===== config.mk =====
export PLATFORM = asap7
export DESIGN_NAME = id_ex_stage_flat
export DESIGN_NICKNAME = d
export VERILOG_FILES = /design/src/rtl/id_ex_stage_if.sv /design/src/rtl/id_ex_stage.sv /design/src/flat_wrapper.sv
export SDC_FILE = /design/constraint.sdc
export NUM_CORES = 1
export LEC_CHECK = 0
export ABC_AREA = 1
export BUFFER_PORTS_ARGS = -buffer_cell BUFx2_ASAP7_75t_R
export CAP_MARGIN = 0
export CORE_MARGIN = 0.75
export CORE_UTILIZATION = 48
export CORNER = WC
export CTS_BUF_LIST = BUFx8_ASAP7_75t_R BUFx16f_ASAP7_75t_R
export CTS_CLUSTER_DIAMETER = 8
export DETAILED_ROUTE_END_ITERATION = 16
export PLACE_DENSITY = 0.79
export SYNTH_ARGS = -nofsm -noshare
export SYNTH_HDL_FRONTEND = slang
export SYNTH_SLANG_ARGS = --single-unit

===== constraint.sdc =====
# times in ps, capacitances in fF
create_clock -name clk -period 390 [get_ports clk]
set_input_delay 58.5 -clock clk [delete_from_list [all_inputs] [get_ports clk]]
set_output_delay 58.5 -clock clk [all_outputs]
set_load 1 [all_outputs]

===== src/rtl/id_ex_stage_if.sv =====
// Handshake and operand bus between decode, the ID/EX stage and the ALU.
interface id_ex_stage_if;
    localparam int unsigned XLEN = 32;
    localparam int unsigned RW   = 5;

    logic            flush;
    logic            in_valid;
    logic            in_ready;
    logic [1:0]      in_aluop;
    logic            in_rtype;
    logic            in_funct7_5;
    logic [2:0]      in_funct3;
    logic            in_alusrc;
    logic [XLEN-1:0] in_rs1_data;
    logic [XLEN-1:0] in_rs2_data;
    logic [XLEN-1:0] in_imm;
    logic [RW-1:0]   in_rs1_addr;
    logic [RW-1:0]   in_rs2_addr;
    logic [RW-1:0]   in_rd_addr;
    logic            in_regwrite;
    logic            exmem_regwrite;
    logic            memwb_regwrite;
    logic [RW-1:0]   exmem_rd;
    logic [RW-1:0]   memwb_rd;
    logic [XLEN-1:0] exmem_result;
    logic [XLEN-1:0] memwb_result;
    logic            out_valid;
    logic            out_ready;
    logic [3:0]      ALUCtl;
    logic [XLEN-1:0] rs1;
    logic [XLEN-1:0] rs2;
    logic [XLEN-1:0] store_data;
    logic [RW-1:0]   rd_addr;
    logic            regwrite;
    logic            illegal;

    // Upstream/downstream environment side.
    modport master (
        output flush, in_valid, in_aluop, in_rtype, in_funct7_5, in_funct3, in_alusrc,
               in_rs1_data, in_rs2_data, in_imm, in_rs1_addr, in_rs2_addr, in_rd_addr,
               in_regwrite, exmem_regwrite, memwb_regwrite, exmem_rd, memwb_rd,
               exmem_result, memwb_result, out_ready,
        input  in_ready, out_valid, ALUCtl, rs1, rs2, store_data, rd_addr, regwrite, illegal
    );

    // Pipeline stage side.
    modport slave (
        input  flush, in_valid, in_aluop, in_rtype, in_funct7_5, in_funct3, in_alusrc,
               in_rs1_data, in_rs2_data, in_imm, in_rs1_addr, in_rs2_addr, in_rd_addr,
               in_regwrite, exmem_regwrite, memwb_regwrite, exmem_rd, memwb_rd,
               exmem_result, memwb_result, out_ready,
        output in_ready, out_valid, ALUCtl, rs1, rs2, store_data, rd_addr, regwrite, illegal
    );
endinterface


===== src/rtl/id_ex_stage.sv =====
// ID/EX pipeline register: ALU-control decode, operand-B select, EX/MEM and
// MEM/WB forwarding, and MEM/WB snooping of a stalled entry.
module id_ex_stage (
    input logic          clk,
    input logic          rst,
    id_ex_stage_if.slave bus
);
    localparam int unsigned XLEN = 32;
    localparam int unsigned RW   = 5;
    localparam int unsigned CW   = 4;

    localparam logic [CW-1:0] CTL_AND = 4'b0000;
    localparam logic [CW-1:0] CTL_OR  = 4'b0001;
    localparam logic [CW-1:0] CTL_ADD = 4'b0010;
    localparam logic [CW-1:0] CTL_SUB = 4'b0110;
    localparam logic [CW-1:0] CTL_BAD = 4'b1111;

    logic            r_valid;
    logic [CW-1:0]   r_ctl;
    logic            r_illegal;
    logic            r_alusrc;
    logic [XLEN-1:0] r_rs1_data;
    logic [XLEN-1:0] r_rs2_data;
    logic [XLEN-1:0] r_imm;
    logic [RW-1:0]   r_rs1_addr;
    logic [RW-1:0]   r_rs2_addr;
    logic [RW-1:0]   r_rd_addr;
    logic            r_regwrite;

    logic            w_in_ready;
    logic            w_capture;
    logic            w_stall;
    logic            w_snoop_rs1;
    logic            w_snoop_rs2;
    logic [CW-1:0]   w_ctl;
    logic            w_illegal;
    logic [XLEN-1:0] w_rs1_fwd;
    logic [XLEN-1:0] w_rs2_fwd;

    assign w_in_ready = !r_valid || bus.out_ready;
    assign w_capture  = bus.in_valid && w_in_ready && !bus.flush;
    assign w_stall    = r_valid && !bus.out_ready;

    // A held nonzero source matching the MEM/WB write is refreshed while stalled.
    assign w_snoop_rs1 = w_stall && bus.memwb_regwrite && (bus.memwb_rd != '0)
                         && (bus.memwb_rd == r_rs1_addr);
    assign w_snoop_rs2 = w_stall && bus.memwb_regwrite && (bus.memwb_rd != '0)
                         && (bus.memwb_rd == r_rs2_addr);

    // ALU control decode from aluop/funct3/funct7[5].
    always_comb begin
        w_ctl     = CTL_ADD;
        w_illegal = 1'b0;
        case (bus.in_aluop)
            2'b00: w_ctl = CTL_ADD;
            2'b01: w_ctl = CTL_SUB;
            2'b10: begin
                case (bus.in_funct3)
                    3'b000:  w_ctl = (bus.in_rtype && bus.in_funct7_5) ? CTL_SUB : CTL_ADD;
                    3'b111:  w_ctl = CTL_AND;
                    3'b110:  w_ctl = CTL_OR;
                    default: begin
                        w_ctl     = CTL_BAD;
                        w_illegal = 1'b1;
                    end
                endcase
            end
            default: begin
                w_ctl     = CTL_BAD;
                w_illegal = 1'b1;
            end
        endcase
    end

    // Operand forwarding; EX/MEM wins over MEM/WB, x0 never forwards.
    always_comb begin
        w_rs1_fwd = r_rs1_data;
        if (bus.exmem_regwrite && (bus.exmem_rd != '0) && (bus.exmem_rd == r_rs1_addr))
            w_rs1_fwd = bus.exmem_result;
        else if (bus.memwb_regwrite && (bus.memwb_rd != '0) && (bus.memwb_rd == r_rs1_addr))
            w_rs1_fwd = bus.memwb_result;

        w_rs2_fwd = r_rs2_data;
        if (bus.exmem_regwrite && (bus.exmem_rd != '0) && (bus.exmem_rd == r_rs2_addr))
            w_rs2_fwd = bus.exmem_result;
        else if (bus.memwb_regwrite && (bus.memwb_rd != '0) && (bus.memwb_rd == r_rs2_addr))
            w_rs2_fwd = bus.memwb_result;
    end

    // Entry register: reset, flush, capture, drain, or hold with snoop.
    always_ff @(posedge clk) begin
        if (rst) begin
            r_valid    <= 1'b0;
            r_ctl      <= CTL_ADD;
            r_illegal  <= 1'b0;
            r_alusrc   <= 1'b0;
            r_rs1_data <= '0;
            r_rs2_data <= '0;
            r_imm      <= '0;
            r_rs1_addr <= '0;
            r_rs2_addr <= '0;
            r_rd_addr  <= '0;
            r_regwrite <= 1'b0;
        end else if (bus.flush) begin
            r_valid <= 1'b0;
        end else if (w_capture) begin
            r_valid    <= 1'b1;
            r_ctl      <= w_ctl;
            r_illegal  <= w_illegal;
            r_alusrc   <= bus.in_alusrc;
            r_rs1_data <= bus.in_rs1_data;
            r_rs2_data <= bus.in_rs2_data;
            r_imm      <= bus.in_imm;
            r_rs1_addr <= bus.in_rs1_addr;
            r_rs2_addr <= bus.in_rs2_addr;
            r_rd_addr  <= bus.in_rd_addr;
            r_regwrite <= bus.in_regwrite;
        end else if (r_valid && bus.out_ready) begin
            r_valid <= 1'b0;
        end else begin
            if (w_snoop_rs1) r_rs1_data <= bus.memwb_result;
            if (w_snoop_rs2) r_rs2_data <= bus.memwb_result;
        end
    end

    assign bus.in_ready   = w_in_ready;
    assign bus.out_valid  = r_valid;
    assign bus.ALUCtl     = r_ctl;
    assign bus.illegal    = r_illegal;
    assign bus.rs1        = w_rs1_fwd;
    assign bus.rs2        = r_alusrc ? r_imm : w_rs2_fwd;
    assign bus.store_data = w_rs2_fwd;
    assign bus.rd_addr    = r_rd_addr;
    assign bus.regwrite   = r_regwrite;
endmodule


===== src/flat_wrapper.sv =====
// flat-port wrapper written by rule: the top's interface ports become plain ports
module id_ex_stage_flat 
  (clk, rst, bus_flush, bus_in_valid, bus_in_aluop, bus_in_rtype, bus_in_funct7_5, bus_in_funct3, bus_in_alusrc, bus_in_rs1_data, bus_in_rs2_data, bus_in_imm, bus_in_rs1_addr, bus_in_rs2_addr, bus_in_rd_addr, bus_in_regwrite, bus_exmem_regwrite, bus_memwb_regwrite, bus_exmem_rd, bus_memwb_rd, bus_exmem_result, bus_memwb_result, bus_out_ready, bus_in_ready, bus_out_valid, bus_ALUCtl, bus_rs1, bus_rs2, bus_store_data, bus_rd_addr, bus_regwrite, bus_illegal);
  id_ex_stage_if bus_i ();
  input logic clk;
  input logic rst;
  input wire logic [$bits(bus_i.flush)-1:0] bus_flush;
  input wire logic [$bits(bus_i.in_valid)-1:0] bus_in_valid;
  input wire logic [$bits(bus_i.in_aluop)-1:0] bus_in_aluop;
  input wire logic [$bits(bus_i.in_rtype)-1:0] bus_in_rtype;
  input wire logic [$bits(bus_i.in_funct7_5)-1:0] bus_in_funct7_5;
  input wire logic [$bits(bus_i.in_funct3)-1:0] bus_in_funct3;
  input wire logic [$bits(bus_i.in_alusrc)-1:0] bus_in_alusrc;
  input wire logic [$bits(bus_i.in_rs1_data)-1:0] bus_in_rs1_data;
  input wire logic [$bits(bus_i.in_rs2_data)-1:0] bus_in_rs2_data;
  input wire logic [$bits(bus_i.in_imm)-1:0] bus_in_imm;
  input wire logic [$bits(bus_i.in_rs1_addr)-1:0] bus_in_rs1_addr;
  input wire logic [$bits(bus_i.in_rs2_addr)-1:0] bus_in_rs2_addr;
  input wire logic [$bits(bus_i.in_rd_addr)-1:0] bus_in_rd_addr;
  input wire logic [$bits(bus_i.in_regwrite)-1:0] bus_in_regwrite;
  input wire logic [$bits(bus_i.exmem_regwrite)-1:0] bus_exmem_regwrite;
  input wire logic [$bits(bus_i.memwb_regwrite)-1:0] bus_memwb_regwrite;
  input wire logic [$bits(bus_i.exmem_rd)-1:0] bus_exmem_rd;
  input wire logic [$bits(bus_i.memwb_rd)-1:0] bus_memwb_rd;
  input wire logic [$bits(bus_i.exmem_result)-1:0] bus_exmem_result;
  input wire logic [$bits(bus_i.memwb_result)-1:0] bus_memwb_result;
  input wire logic [$bits(bus_i.out_ready)-1:0] bus_out_ready;
  output wire logic [$bits(bus_i.in_ready)-1:0] bus_in_ready;
  output wire logic [$bits(bus_i.out_valid)-1:0] bus_out_valid;
  output wire logic [$bits(bus_i.ALUCtl)-1:0] bus_ALUCtl;
  output wire logic [$bits(bus_i.rs1)-1:0] bus_rs1;
  output wire logic [$bits(bus_i.rs2)-1:0] bus_rs2;
  output wire logic [$bits(bus_i.store_data)-1:0] bus_store_data;
  output wire logic [$bits(bus_i.rd_addr)-1:0] bus_rd_addr;
  output wire logic [$bits(bus_i.regwrite)-1:0] bus_regwrite;
  output wire logic [$bits(bus_i.illegal)-1:0] bus_illegal;
  assign bus_i.flush = bus_flush;
  assign bus_i.in_valid = bus_in_valid;
  assign bus_i.in_aluop = bus_in_aluop;
  assign bus_i.in_rtype = bus_in_rtype;
  assign bus_i.in_funct7_5 = bus_in_funct7_5;
  assign bus_i.in_funct3 = bus_in_funct3;
  assign bus_i.in_alusrc = bus_in_alusrc;
  assign bus_i.in_rs1_data = bus_in_rs1_data;
  assign bus_i.in_rs2_data = bus_in_rs2_data;
  assign bus_i.in_imm = bus_in_imm;
  assign bus_i.in_rs1_addr = bus_in_rs1_addr;
  assign bus_i.in_rs2_addr = bus_in_rs2_addr;
  assign bus_i.in_rd_addr = bus_in_rd_addr;
  assign bus_i.in_regwrite = bus_in_regwrite;
  assign bus_i.exmem_regwrite = bus_exmem_regwrite;
  assign bus_i.memwb_regwrite = bus_memwb_regwrite;
  assign bus_i.exmem_rd = bus_exmem_rd;
  assign bus_i.memwb_rd = bus_memwb_rd;
  assign bus_i.exmem_result = bus_exmem_result;
  assign bus_i.memwb_result = bus_memwb_result;
  assign bus_i.out_ready = bus_out_ready;
  assign bus_in_ready = bus_i.in_ready;
  assign bus_out_valid = bus_i.out_valid;
  assign bus_ALUCtl = bus_i.ALUCtl;
  assign bus_rs1 = bus_i.rs1;
  assign bus_rs2 = bus_i.rs2;
  assign bus_store_data = bus_i.store_data;
  assign bus_rd_addr = bus_i.rd_addr;
  assign bus_regwrite = bus_i.regwrite;
  assign bus_illegal = bus_i.illegal;
  id_ex_stage u_core (.clk(clk), .rst(rst), .bus(bus_i));
endmodule

==> results_dict.tcl, run 1 <==
set metrics [dict create \
    initial_utilization_pct 49.0 \
    seq_area_sq_um 34.4 \
    violations "negative setup slack" \
    route.m4.wl_microns 387 \
    hp-class "input port to register" \
    finalHoldViolCount 0 \
    placed_cells 1542 \
    die_h_microns 17.7 \
    hold-path-cell-count 3 \
    fmax_ghz 1.75 \
    multi_input_area_sq_um 77.7 \
    powerDensity_nw_per_um2 5820 \
    placed_area_sq_um 154 \
    r2r_cells 10 \
    finalSetupViolCount 160 \
    grt_usage_pct 13.2 \
    grt_pass1_wl_microns 5390 \
    ys_types 28 \
    rsz0062_at_grt "yes" \
    tns_ps -21511 \
    finalWirelength_microns 3630 \
    numCtsBuffers 17 \
    cts_tree "done" \
    finalWeightedCongestion 0.594 \
    clk_latency_ps 113 \
    stdcell_count 1646 \
    cts.sink_count 118 \
    grt_start_max_net_pins 45 \
    fillers 1303 \
    critPathLaunchType "register" \
    place_ws_ps -71.5 \
    finalInstanceArea_sq_um 172 \
    skew_ps 11.2 \
    io_pins 310 \
    final.period_utilization_pct 147 \
    layout-drive-gt1-share_pct 45.0 \
    layout_setup_ws_ps -183 \
    ys_seq_area_share_pct 27.2 \
    slew_headroom_pct 34.3 \
    syn_nets 1337 \
    finalMaxSlewViolations 0 \
    wl_m2_microns 1300 \
    crit_fanout 13 \
    leakagePower_nw 2600 \
    timing.final.crit_period_ps 573 \
    placementRows 59 \
    ys_warn_count 1 \
    core_area_sq_um 258 \
    dr.pass1.iters 4 \
    cp.required_ps 332 \
    wire_per_inst_microns 2.20 \
    cts_root_buf "BUFx8" \
    syn_inst 1136 \
    synth.avg_cell_area_sq_um 0.111 \
    htreeDepth 4 \
    cts.clk_slew.worst_paths_ps 19 \
    nets 1716 \
    drtAntennaViolNets 0 \
    vias 11400 \
    synth_area_sq_um 127 \
    viasPerCell 6.90 \
    tightest_slew_ps 210 \
    status "complete, but fails checks" \
    antenna_cells 0 \
    synth-seq-cells 118 \
    grt_pass1_vias 10700 \
    wl_m3_microns 1760 \
    end_kind "output pin" \
    clk_path_buf_depth 2 \
    worst_ep_arrival_time_ps 514 \
    drt_iter0_drc 157 \
    maxCapViolCount 0 \
    post-dp-hpwl_microns 2750 \
    gr-total-overflow 0 \
    portBuffers 309 \
    route.detailed.drc 0 \
    ir_drop_mv 3.40 \
    die_w_microns 17.7 \
    worstSetupPathType "register to output pin" \
    syn_to_final_growth_pct 35.9 \
    die_area_sq_um 315 \
]
layout by cell type (no fill, tap or decap), types with 16 or more instances in the layout:
cell type / n
BUFx2: 310
AOI21x1: 196
INVx1: 177
DFFHQNx1: 117
OA21x2: 109
NAND2x1: 104
AO21x1: 101
BUFx3: 84
NOR2x1: 69
OAI21x1: 65
BUFx6f: 41
AND2x2: 34
BUFx12f: 17
XNOR2x2: 16
BUFx16f: 16
synth_stat cells, drive strengths merged:
master / number / area share, %
AND2: 36 / 2.5
AND3: 2 / 0.15
AND4: 2 / 0.16
AO21: 101 / 7.0
AO32: 1 / 0.092
AOI21: 196 / 18
AOI221: 1 / 0.16
BUF: 100 / 6.1
DFFHQN: 118 / 27
INV: 181 / 6.3
NAND2: 111 / 7.7
NAND3: 3 / 0.48
NOR2: 71 / 5.0
NOR3: 6 / 0.76
OA21: 109 / 8.8
OA211: 11 / 1.0
OAI21: 65 / 6.0
OR2: 1 / 0.069
OR3: 1 / 0.069
XNOR2: 16 / 2.0
XOR2: 4 / 0.51
report_power, final:
part | switching [mW] | internal, mW
Sequential | 0.0106 | 0.307
Combinational | 0.134 | 0.143
Clock | 0.153 | 0.250
Total | 0.298 | 0.700
timing repair:
action / in CTS / in global routing
hold buffers: 49 / 0
endpoints found under the hold margin: 49 / 0
pin swaps: 5 / 8
gates cloned: 2 / 10
resized for setup: 53 / 93
endpoints found under the setup margin: 160 / 176
setup buffers: 6 / 5
metal layers:
metal / GRT usage [%] / up-vias
M1: - / 4409
M2: 29.1 / 5916
M3: 26.5 / 803
M4: 4.66 / 228
M5: 4.32 / 2
M6: 0 / 0
M7: 0 / -
final cells by class:
class	count	share of cell area (%)
clock buffer	18	3.19
clock inverter	14	0.839
inverter	181	4.66
multi-input combinational	738	45.2
sequential	118	20.0
tap	118	2.00
timing repair buffer	459	24.1
flip-flops by register name, indices dropped and copies added (netlist names):
signal / count
u_core.bus.ALUCtl: 3
u_core.r_imm: 32
u_core.bus.out_valid: 1
u_core.bus.illegal: 1
u_core.r_rs1_addr: 5
u_core.r_rs2_addr: 5
u_core.r_rs2_data: 32
u_core.bus.rd_addr: 5
u_core.r_rs1_data: 32
u_core.bus.regwrite: 1
u_core.r_alusrc: 1
worst paths after layout:
| path | slack [ps] | from | end |
|---|---|---|---|
| hold reg to reg | 95 | u_core.bus.ALUCtl[2]$_SDFFE_PP0P_ | u_core.bus.ALUCtl[2]$_SDFFE_PP0P_ |
| hold / removal | 8 | bus_in_aluop[1] | u_core.bus.ALUCtl[0]$_SDFFE_PP0P_ |
| setup reg to reg | -112 | u_core.r_rs1_addr[4]$_SDFFE_PP0P_ | u_core.r_rs1_data[3]$_SDFFE_PP0P_ |
| setup / recovery | -183 | u_core.r_rs2_addr[0]$_SDFFE_PP0P_ | bus_rs2[10] |
per-stage QoR:
step                      total power, mW  utilization, %  hold WS, ps
after floorplan                     0.494               -         75.6
after global placement              0.577            59.8         91.2
after detailed placement            0.579            59.8         91.1
after CTS                           0.989            64.9         5.62
after global routing                 1.02            66.7         6.33
final                                1.00            66.7         8.21
cell families (layout without fill, tap and decap cells):
| group | count (synthesis) | count (layout) | share of synthesized area (%) |
|---|---|---|---|
| flip-flops | 118 | 118 | 27.2 |
| buffers and inverters | 281 | 672 | 12.4 |
| AO/OA/AOI/OAI | 484 | 484 | 41.1 |
| XOR/XNOR | 20 | 20 | 2.53 |
| AND/OR/NAND/NOR | 233 | 234 | 16.8 |
critical path, cell delays in order (launching register included):
cell and delay (ps):
DFFHQNx1 94, XNOR2x2 53, NOR2x1 24, NAND3x2 39
INVx3 30, BUFx12f 37, NAND2x1 28, OAI21x1 28
AOI21x1 22, BUFx2 35
Note: power is estimated with default switching activity, not from simulation.
==> run 2: changes to the inputs <==
- CELL_PAD_IN_SITES_DETAIL_PLACEMENT: not set -> 1
- CELL_PAD_IN_SITES_GLOBAL_PLACEMENT: not set -> 2
- CORE_UTILIZATION: 48 -> 28
- PLACE_DENSITY: 0.79 -> not set
- PLACE_DENSITY_LB_ADDON: not set -> 0.1
==> run 2 against run 1 <==
Against the previous run: the run still ends with negative setup slack unresolved; via count down 1.4%; critical endpoint is now bus_rs2[1]; first-iteration DRC count is 3.8% lower; utilization down 27 points.
==> results_dict.tcl, run 2 (same netlist as run 1, synthesis figures left out) <==
set metrics [dict create \
    layout.cells.most_common "BUFx2" \
    die_h_microns 22.8 \
    cts.sink_count 118 \
    gr-total-overflow 0 \
    powerDensity_nw_per_um2 5740 \
    worst_ep_arrival_time_ps 529 \
    finalPower_mw 1.02 \
    cp.required_ps 332 \
    finalWirelength_microns 4480 \
    clk_path_buf_depth 2 \
    finalHoldViolCount 0 \
    grt_pass1_wl_microns 6500 \
    drt_iter0_drc 151 \
    fmax_ghz 1.70 \
    grt_pass1_vias 10900 \
    fin_hold_ws_ps 6.77 \
    die_w_microns 22.8 \
    stdcell_count 1706 \
    timing.final.crit_period_ps 587 \
    worstSetupPathType "register to output pin" \
    vias 11200 \
    finalWeightedCongestion 0.563 \
    p_comb_share_pct 28.4 \
    finalMaxSlewViolations 0 \
    dr.pass1.iters 3 \
    crit_chain "XNOR2x2 -> NOR2x1 -> NAND3x2 -> INVx3 -> BUFx12f -> NAND2x2 -> OAI21x1 -> AOI21x1 -> BUFx3" \
    drtAntennaViolNets 0 \
    clk_latency_ps 115 \
    timing.rr.end "u_core.r_rs1_data[13]$_SDFFE_PP0P_" \
    p_seq_share_pct 31.2 \
    skew_ps 9.66 \
    layout_setup_ws_ps -197 \
    numCtsBuffers 17 \
    cts_root_buf "BUFx8" \
    leakagePower_nw 2720 \
    violations "negative setup slack" \
    core_area_sq_um 447 \
    r2r_slack_ps -135 \
    status "complete, but fails checks" \
    place_ws_ps -94.0 \
    grt_usage_pct 10.5 \
    layout-drive-gt1-share_pct 45.7 \
    placementRows 78 \
    grt_start_max_net_pins 43 \
    wire_per_inst_microns 2.63 \
    ir_drop_mv 2.66 \
    final.period_utilization_pct 151 \
    clkPwrFrac_pct 40.4 \
    tightest_slew_ps 212 \
    reg_top3 "u_core.r_imm (32), u_core.r_rs1_data (32), u_core.r_rs2_data (32)" \
    portBuffers 309 \
    antenna_cells 0 \
    syn_to_final_growth_pct 40.3 \
    swShare_pct 28.6 \
    htreeDepth 4 \
    hp-start "bus_in_aluop[1]" \
    post-dp-hpwl_microns 3460 \
    reg2reg_from "u_core.r_rs1_addr[4]$_SDFFE_PP0P_" \
    cts_tree "done" \
    cts.clk_slew.worst_paths_ps 18 \
    p_switching_mw 0.291 \
    r2r_cells 14 \
    crit_fanout 13 \
    end_kind "output pin" \
    die_area_sq_um 518 \
    hold-path-cell-count 4 \
    initial_utilization_pct 28.3 \
    io_pins 310 \
    finalSetupViolCount 160 \
    slowest_stage "DFFHQNx1" \
    route.detailed.drc 0 \
    placed_cells 1590 \
    viasPerCell 6.56 \
    most-common-layout-cells "BUFx2 (343), AOI21x1 (196), INVx1 (180), DFFHQNx1 (117), OA21x2 (109)" \
    maxCapViolCount 0 \
    critPathMaxStageDelay_ps 94 \
    slew_headroom_pct 33.9 \
    critPathLaunchType "register" \
    hp-class "input port to register" \
    rsz0062_at_grt "yes" \
    nets 1738 \
    holdPathEnd "u_core.bus.ALUCtl[2]$_SDFFE_PP0P_" \
    power.internal_mw 0.725 \
]
## run 2: changes by cell type in the layout (fill, tap and decap cells not counted), moves of 5 or more
| cell | delta |
|---|---|
| AND2x2 | -12 |
| AND2x4 | +11 |
| BUFx12f | +14 |
| BUFx2 | +33 |
| BUFx3 | -26 |
| NAND2x1 | -5 |
| NAND2x2 | +5 |
## run 2: critical path, delay by kind of cell, from the launching register on
family          cells  cell delay [ps]
flops               1               94
xor+xnor            1               53
compound gates      2               58
buf+inv             3              105
simple gates        3               91
## run 2: how the worst max path moves through the flow
| stage | startpoint | end | slack [ps] | cells after the start |
|---|---|---|---|---|
| final | u_core.r_rs2_addr[0]$_SDFFE_PP0P_ | bus_rs2[1] | -197 | 9 |
| after global routing | u_core.r_rs2_addr[3]$_SDFFE_PP0P_ | bus_rs2[1] | -225 | 9 |
| after CTS | u_core.r_rs2_addr[4]$_SDFFE_PP0P_ | bus_rs2[17] | -205 | 8 |
| after detailed placement | u_core.r_rs2_addr[4]$_SDFFE_PP0P_ | bus_rs2[1] | -94 | 8 |
| after global placement | bus_exmem_rd[4] | bus_rs2[1] | -94 | 9 |
| after floorplan | u_core.r_rs1_addr[4]$_SDFFE_PP0P_ | u_core.r_rs1_data[10]$_SDFFE_PP0P_ | -21 | 8 |
## run 2: power groups by stage
stage | combinational, mW | sequential, mW | clock [mW]
2_1_floorplan | 0.170 | 0.324 | 0
4_1_cts | 0.289 | 0.318 | 0.419
3_3_place_gp | 0.262 | 0.325 | 0
5_1_grt | 0.306 | 0.319 | 0.431
6_report | 0.289 | 0.318 | 0.411
3_5_place_dp | 0.262 | 0.325 | 0
## run 2: repair_timing
| action | CTS | global route |
|---|---|---|
| hold endpoints to repair | 51 | 0 |
| hold buffers | 50 | 0 |
| setup endpoints to repair | 159 | 194 |
| setup buffers | 20 | 6 |
| gates cloned | 12 | 1 |
| pin swaps | 17 | 11 |
| resized for setup | 122 | 44 |
## run 2: layout make-up
type / count / area [sq um]
fill: 2954 / 269
multi-input combinational: 737 / 78.3
sequential: 118 / 34.4
clock inverter: 10 / 0.656
clock buffer: 22 / 6.18
tap: 156 / 4.55
timing repair buffer: 482 / 45.3
inverter: 181 / 8.09
## run 2: through the flow
| step | cell area [sq um] | setup TNS [ps] | utilization (%) |
|---|---|---|---|
| floorplan | 128 | -2617 | - |
| global placement | 156 | -8597 | 35.0 |
| detailed placement | 156 | -8765 | 35.0 |
| CTS | 176 | -22499 | 39.3 |
| global route | 178 | -26162 | 39.7 |
| finish | 178 | -22577 | 39.7 |
## run 2: layer usage
layer | global-route usage, % | part of all wire (%) | wire, microns | vias to the layer above
M5 | 3.44 | 4.7 | 212 | 2
M1 | - | - | - | 4453
M7 | 0 | 0 | 0 | -
M3 | 20.1 | 45 | 2030 | 516
M4 | 3.50 | 6.8 | 303 | 194
M6 | 0 | 0 | 0 | 2
M2 | 24.6 | 43 | 1940 | 6029
==> run 3: changes to the inputs <==
- ABC_AREA: 1 -> not set
- CORE_UTILIZATION: 28 -> 29
- SLEW_MARGIN: not set -> 15
==> run 3 against run 2 <==
Against the previous run: the flow still finishes with violations (negative setup slack); wire length rose by 1.5%; sequential power barely moved; power fell by 2.2%; count of clock-buffer cells in the layout rose by 1; critical path type unchanged; largest cell class unchanged.
==> results_dict.tcl, run 3 <==
set metrics [dict create \
    syn_to_final_growth_pct 40.6 \
    io_pins 310 \
    wl_m2_microns 1950 \
    cts.clk_slew.worst_paths_ps 18 \
    finalWirelength_microns 4550 \
    yosysMostFrequentCell "BUFx2" \
    tightest_slew_ps 192 \
    post-dp-hpwl_microns 3240 \
    maxCapViolCount 0 \
    core_area_sq_um 422 \
    cts_root_buf "BUFx8" \
    ys_types 31 \
    finalInstanceArea_sq_um 173 \
    viasPerCell 7.23 \
    synth_commonest_cells "BUFx2 (124), DFFHQNx1 (118), OA211x2 (82)" \
    end_kind "output pin" \
    vias 11400 \
    htreeDepth 4 \
    drtAntennaViolNets 0 \
    syn_nets 1197 \
    synth_flop_cell "DFFHQNx1" \
    leakagePower_nw 2720 \
    violations "negative setup slack" \
    slew_headroom_pct 40.0 \
    nets 1613 \
    place_ws_ps -121 \
    ys_seq_area_share_pct 27.9 \
    final.period_utilization_pct 158 \
    finalMaxSlewViolations 0 \
    placed_area_sq_um 149 \
    dr.pass1.iters 4 \
    finalSetupViolCount 171 \
    power.internal_mw 0.727 \
    die_h_microns 22.1 \
    synth_area_sq_um 123 \
    placementRows 76 \
    grt_pass1_wl_microns 6520 \
    finalHoldViolCount 0 \
    ir_drop_mv 2.67 \
    initial_utilization_pct 29.2 \
    clk_latency_ps 115 \
    p_switching_mw 0.265 \
    cts_tree "done" \
    async_flop_share_pct 0 \
    cts.sink_count 118 \
    finalPower_mw 0.996 \
    worst_ep_arrival_time_ps 559 \
    grt_usage_pct 11.0 \
    hp-class "input port to register" \
    wire_per_inst_microns 2.89 \
    die_area_sq_um 489 \
    drt_iter0_drc 180 \
    grt_pass1_vias 11000 \
    gr-total-overflow 0 \
    synth_area_leader_cell "DFFHQNx1" \
    synth.avg_cell_area_sq_um 0.124 \
    synth_area_leaders "DFFHQNx1 (28%), OA211x2 (7.8%), BUFx2 (7.3%)" \
    status "complete, but fails checks" \
    clkPwrFrac_pct 43.2 \
    route.detailed.drc 0 \
    swShare_pct 26.7 \
    grt_start_max_net_pins 48 \
    layout.cells.most_common "BUFx2" \
    cp.required_ps 332 \
    p_seq_share_pct 31.9 \
    die_w_microns 22.1 \
    portBuffers 309 \
    worstSetupPathType "register to output pin" \
    antenna_cells 0 \
    synth_top_area_share_pct 27.9 \
    fmax_ghz 1.62 \
    rsz0062_at_grt "yes" \
    route.m4.wl_microns 338 \
    synth-seq-cells 118 \
    critPathLaunchType "register" \
    syn_inst 996 \
    reg_top3 "u_core.r_imm (32), u_core.r_rs1_data (32), u_core.r_rs2_data (32)" \
    powerDensity_nw_per_um2 5740 \
    crit_fanout 8 \
    finalWeightedCongestion 0.556 \
    layout_setup_ws_ps -227 \
    skew_ps 10.2 \
    p_comb_share_pct 24.9 \
    wl_m3_microns 2080 \
    clk_path_buf_depth 2 \
    timing.final.crit_period_ps 617 \
    ys_warn_count 1 \
    layout-drive-gt1-share_pct 55.9 \
    most-common-layout-cells "BUFx2 (366), DFFHQNx1 (117), BUFx3 (108), OA211x2 (82), INVx1 (80)" \
    numCtsBuffers 17 \
]
[run 3: changes by cell type in the layout (fill, tap and decap cells not counted), sizes merged, moves of 29 or more]
cell	previous run	this run
OA21	109	34
AOI21	196	63
OR3	1	67
AO32	1	32
NAND2	111	56
AO21	101	37
OA31	0	32
INV	191	87
OAI21	65	34
OA211	11	82
BUF	504	566
AOI22	0	29
OAI22	0	31
[run 3: kinds of logic (layout without fill, tap and decap cells)]
family                 after synthesis  after routing  synth area share, %
buffers and inverters              225            653                 12.4
AO/OA/AOI/OAI                      375            375                 38.3
AND/OR/NAND/NOR                    258            259                 18.8
flip-flops                         118            118                 27.9
XOR/XNOR                            20             20                 2.66
[run 3: per-stage QoR]
| step | cells | hold slack, ps | utilization, % | TNS (ps) |
|---|---|---|---|---|
| 3_5_place_dp | 1408 | 98.0 | 35.3 | -15336 |
| 2_1_floorplan | 996 | 69.6 | - | -6344 |
| 6_report | 1577 | 4.96 | 41.1 | -25003 |
| 4_1_cts | 1564 | 0.337 | 40.4 | -25591 |
| 3_3_place_gp | 1408 | 98.0 | 35.3 | -15194 |
| 5_1_grt | 1577 | 0.972 | 41.1 | -27870 |
[run 3: critical path, stage by stage (launching register included)]
cell and delay (ps):
DFFHQNx1 99, XNOR2x1 43, OR5x1 81, OR2x6 58
BUFx6f 37, OA211x2 61, OAI22x1 24, BUFx3 36
[run 3: metal layers]
| layer | share of wire (%) | track usage, % | vias up |
|---|---|---|---|
| M1 | - | - | 4317 |
| M6 | 0 | 0 | 0 |
| M5 | 4.1 | 3.22 | 0 |
| M2 | 43 | 25.7 | 6318 |
| M7 | 0 | 0 | - |
| M4 | 7.4 | 3.67 | 195 |
| M3 | 46 | 21.5 | 567 |
[run 3: power groups by stage]
| stage | sequential [mW] | combinational [mW] | clock, mW |
|---|---|---|---|
| global placement | 0.326 | 0.218 | 0 |
| global route | 0.318 | 0.261 | 0.448 |
| CTS | 0.318 | 0.243 | 0.436 |
| finish | 0.318 | 0.248 | 0.430 |
| floorplan | 0.324 | 0.142 | 0 |
| detailed placement | 0.325 | 0.218 | 0 |
[run 3: path summary, 6_finish.rpt]
path              slack (ps)                                 end  cells past startpoint                          startpoint
hold reg to reg           98  u_core.r_rs1_data[29]$_SDFFE_PP0P_                      2  u_core.r_rs1_data[29]$_SDFFE_PP0P_
setup reg to reg         -93   u_core.r_rs2_data[5]$_SDFFE_PP0P_                      8   u_core.r_rs2_addr[1]$_SDFFE_PP0P_
hold / removal             5   u_core.r_rs1_data[0]$_SDFFE_PP0P_                      4                  bus_in_rs1_data[0]
setup / recovery        -227                         bus_rs2[10]                      7   u_core.r_rs2_addr[1]$_SDFFE_PP0P_
[run 3: cell type report]
| cell class | instances | area (sq um) |
|---|---|---|
| clock buffer | 23 | 6.65 |
| clock inverter | 9 | 0.525 |
| fill | 2726 | 249 |
| inverter | 78 | 3.44 |
| multi-input combinational | 654 | 75.0 |
| sequential | 118 | 34.4 |
| tap | 152 | 4.43 |
| timing repair buffer | 543 | 48.9 |
[run 3: repair_timing]
action | in CTS | in global routing
gates resized for setup | 141 | 53
setup endpoints to repair | 160 | 161
hold buffers | 108 | 0
pin swaps | 30 | 38
hold endpoints to repair | 75 | 0
setup buffers | 4 | 9
gates cloned | 12 | 5
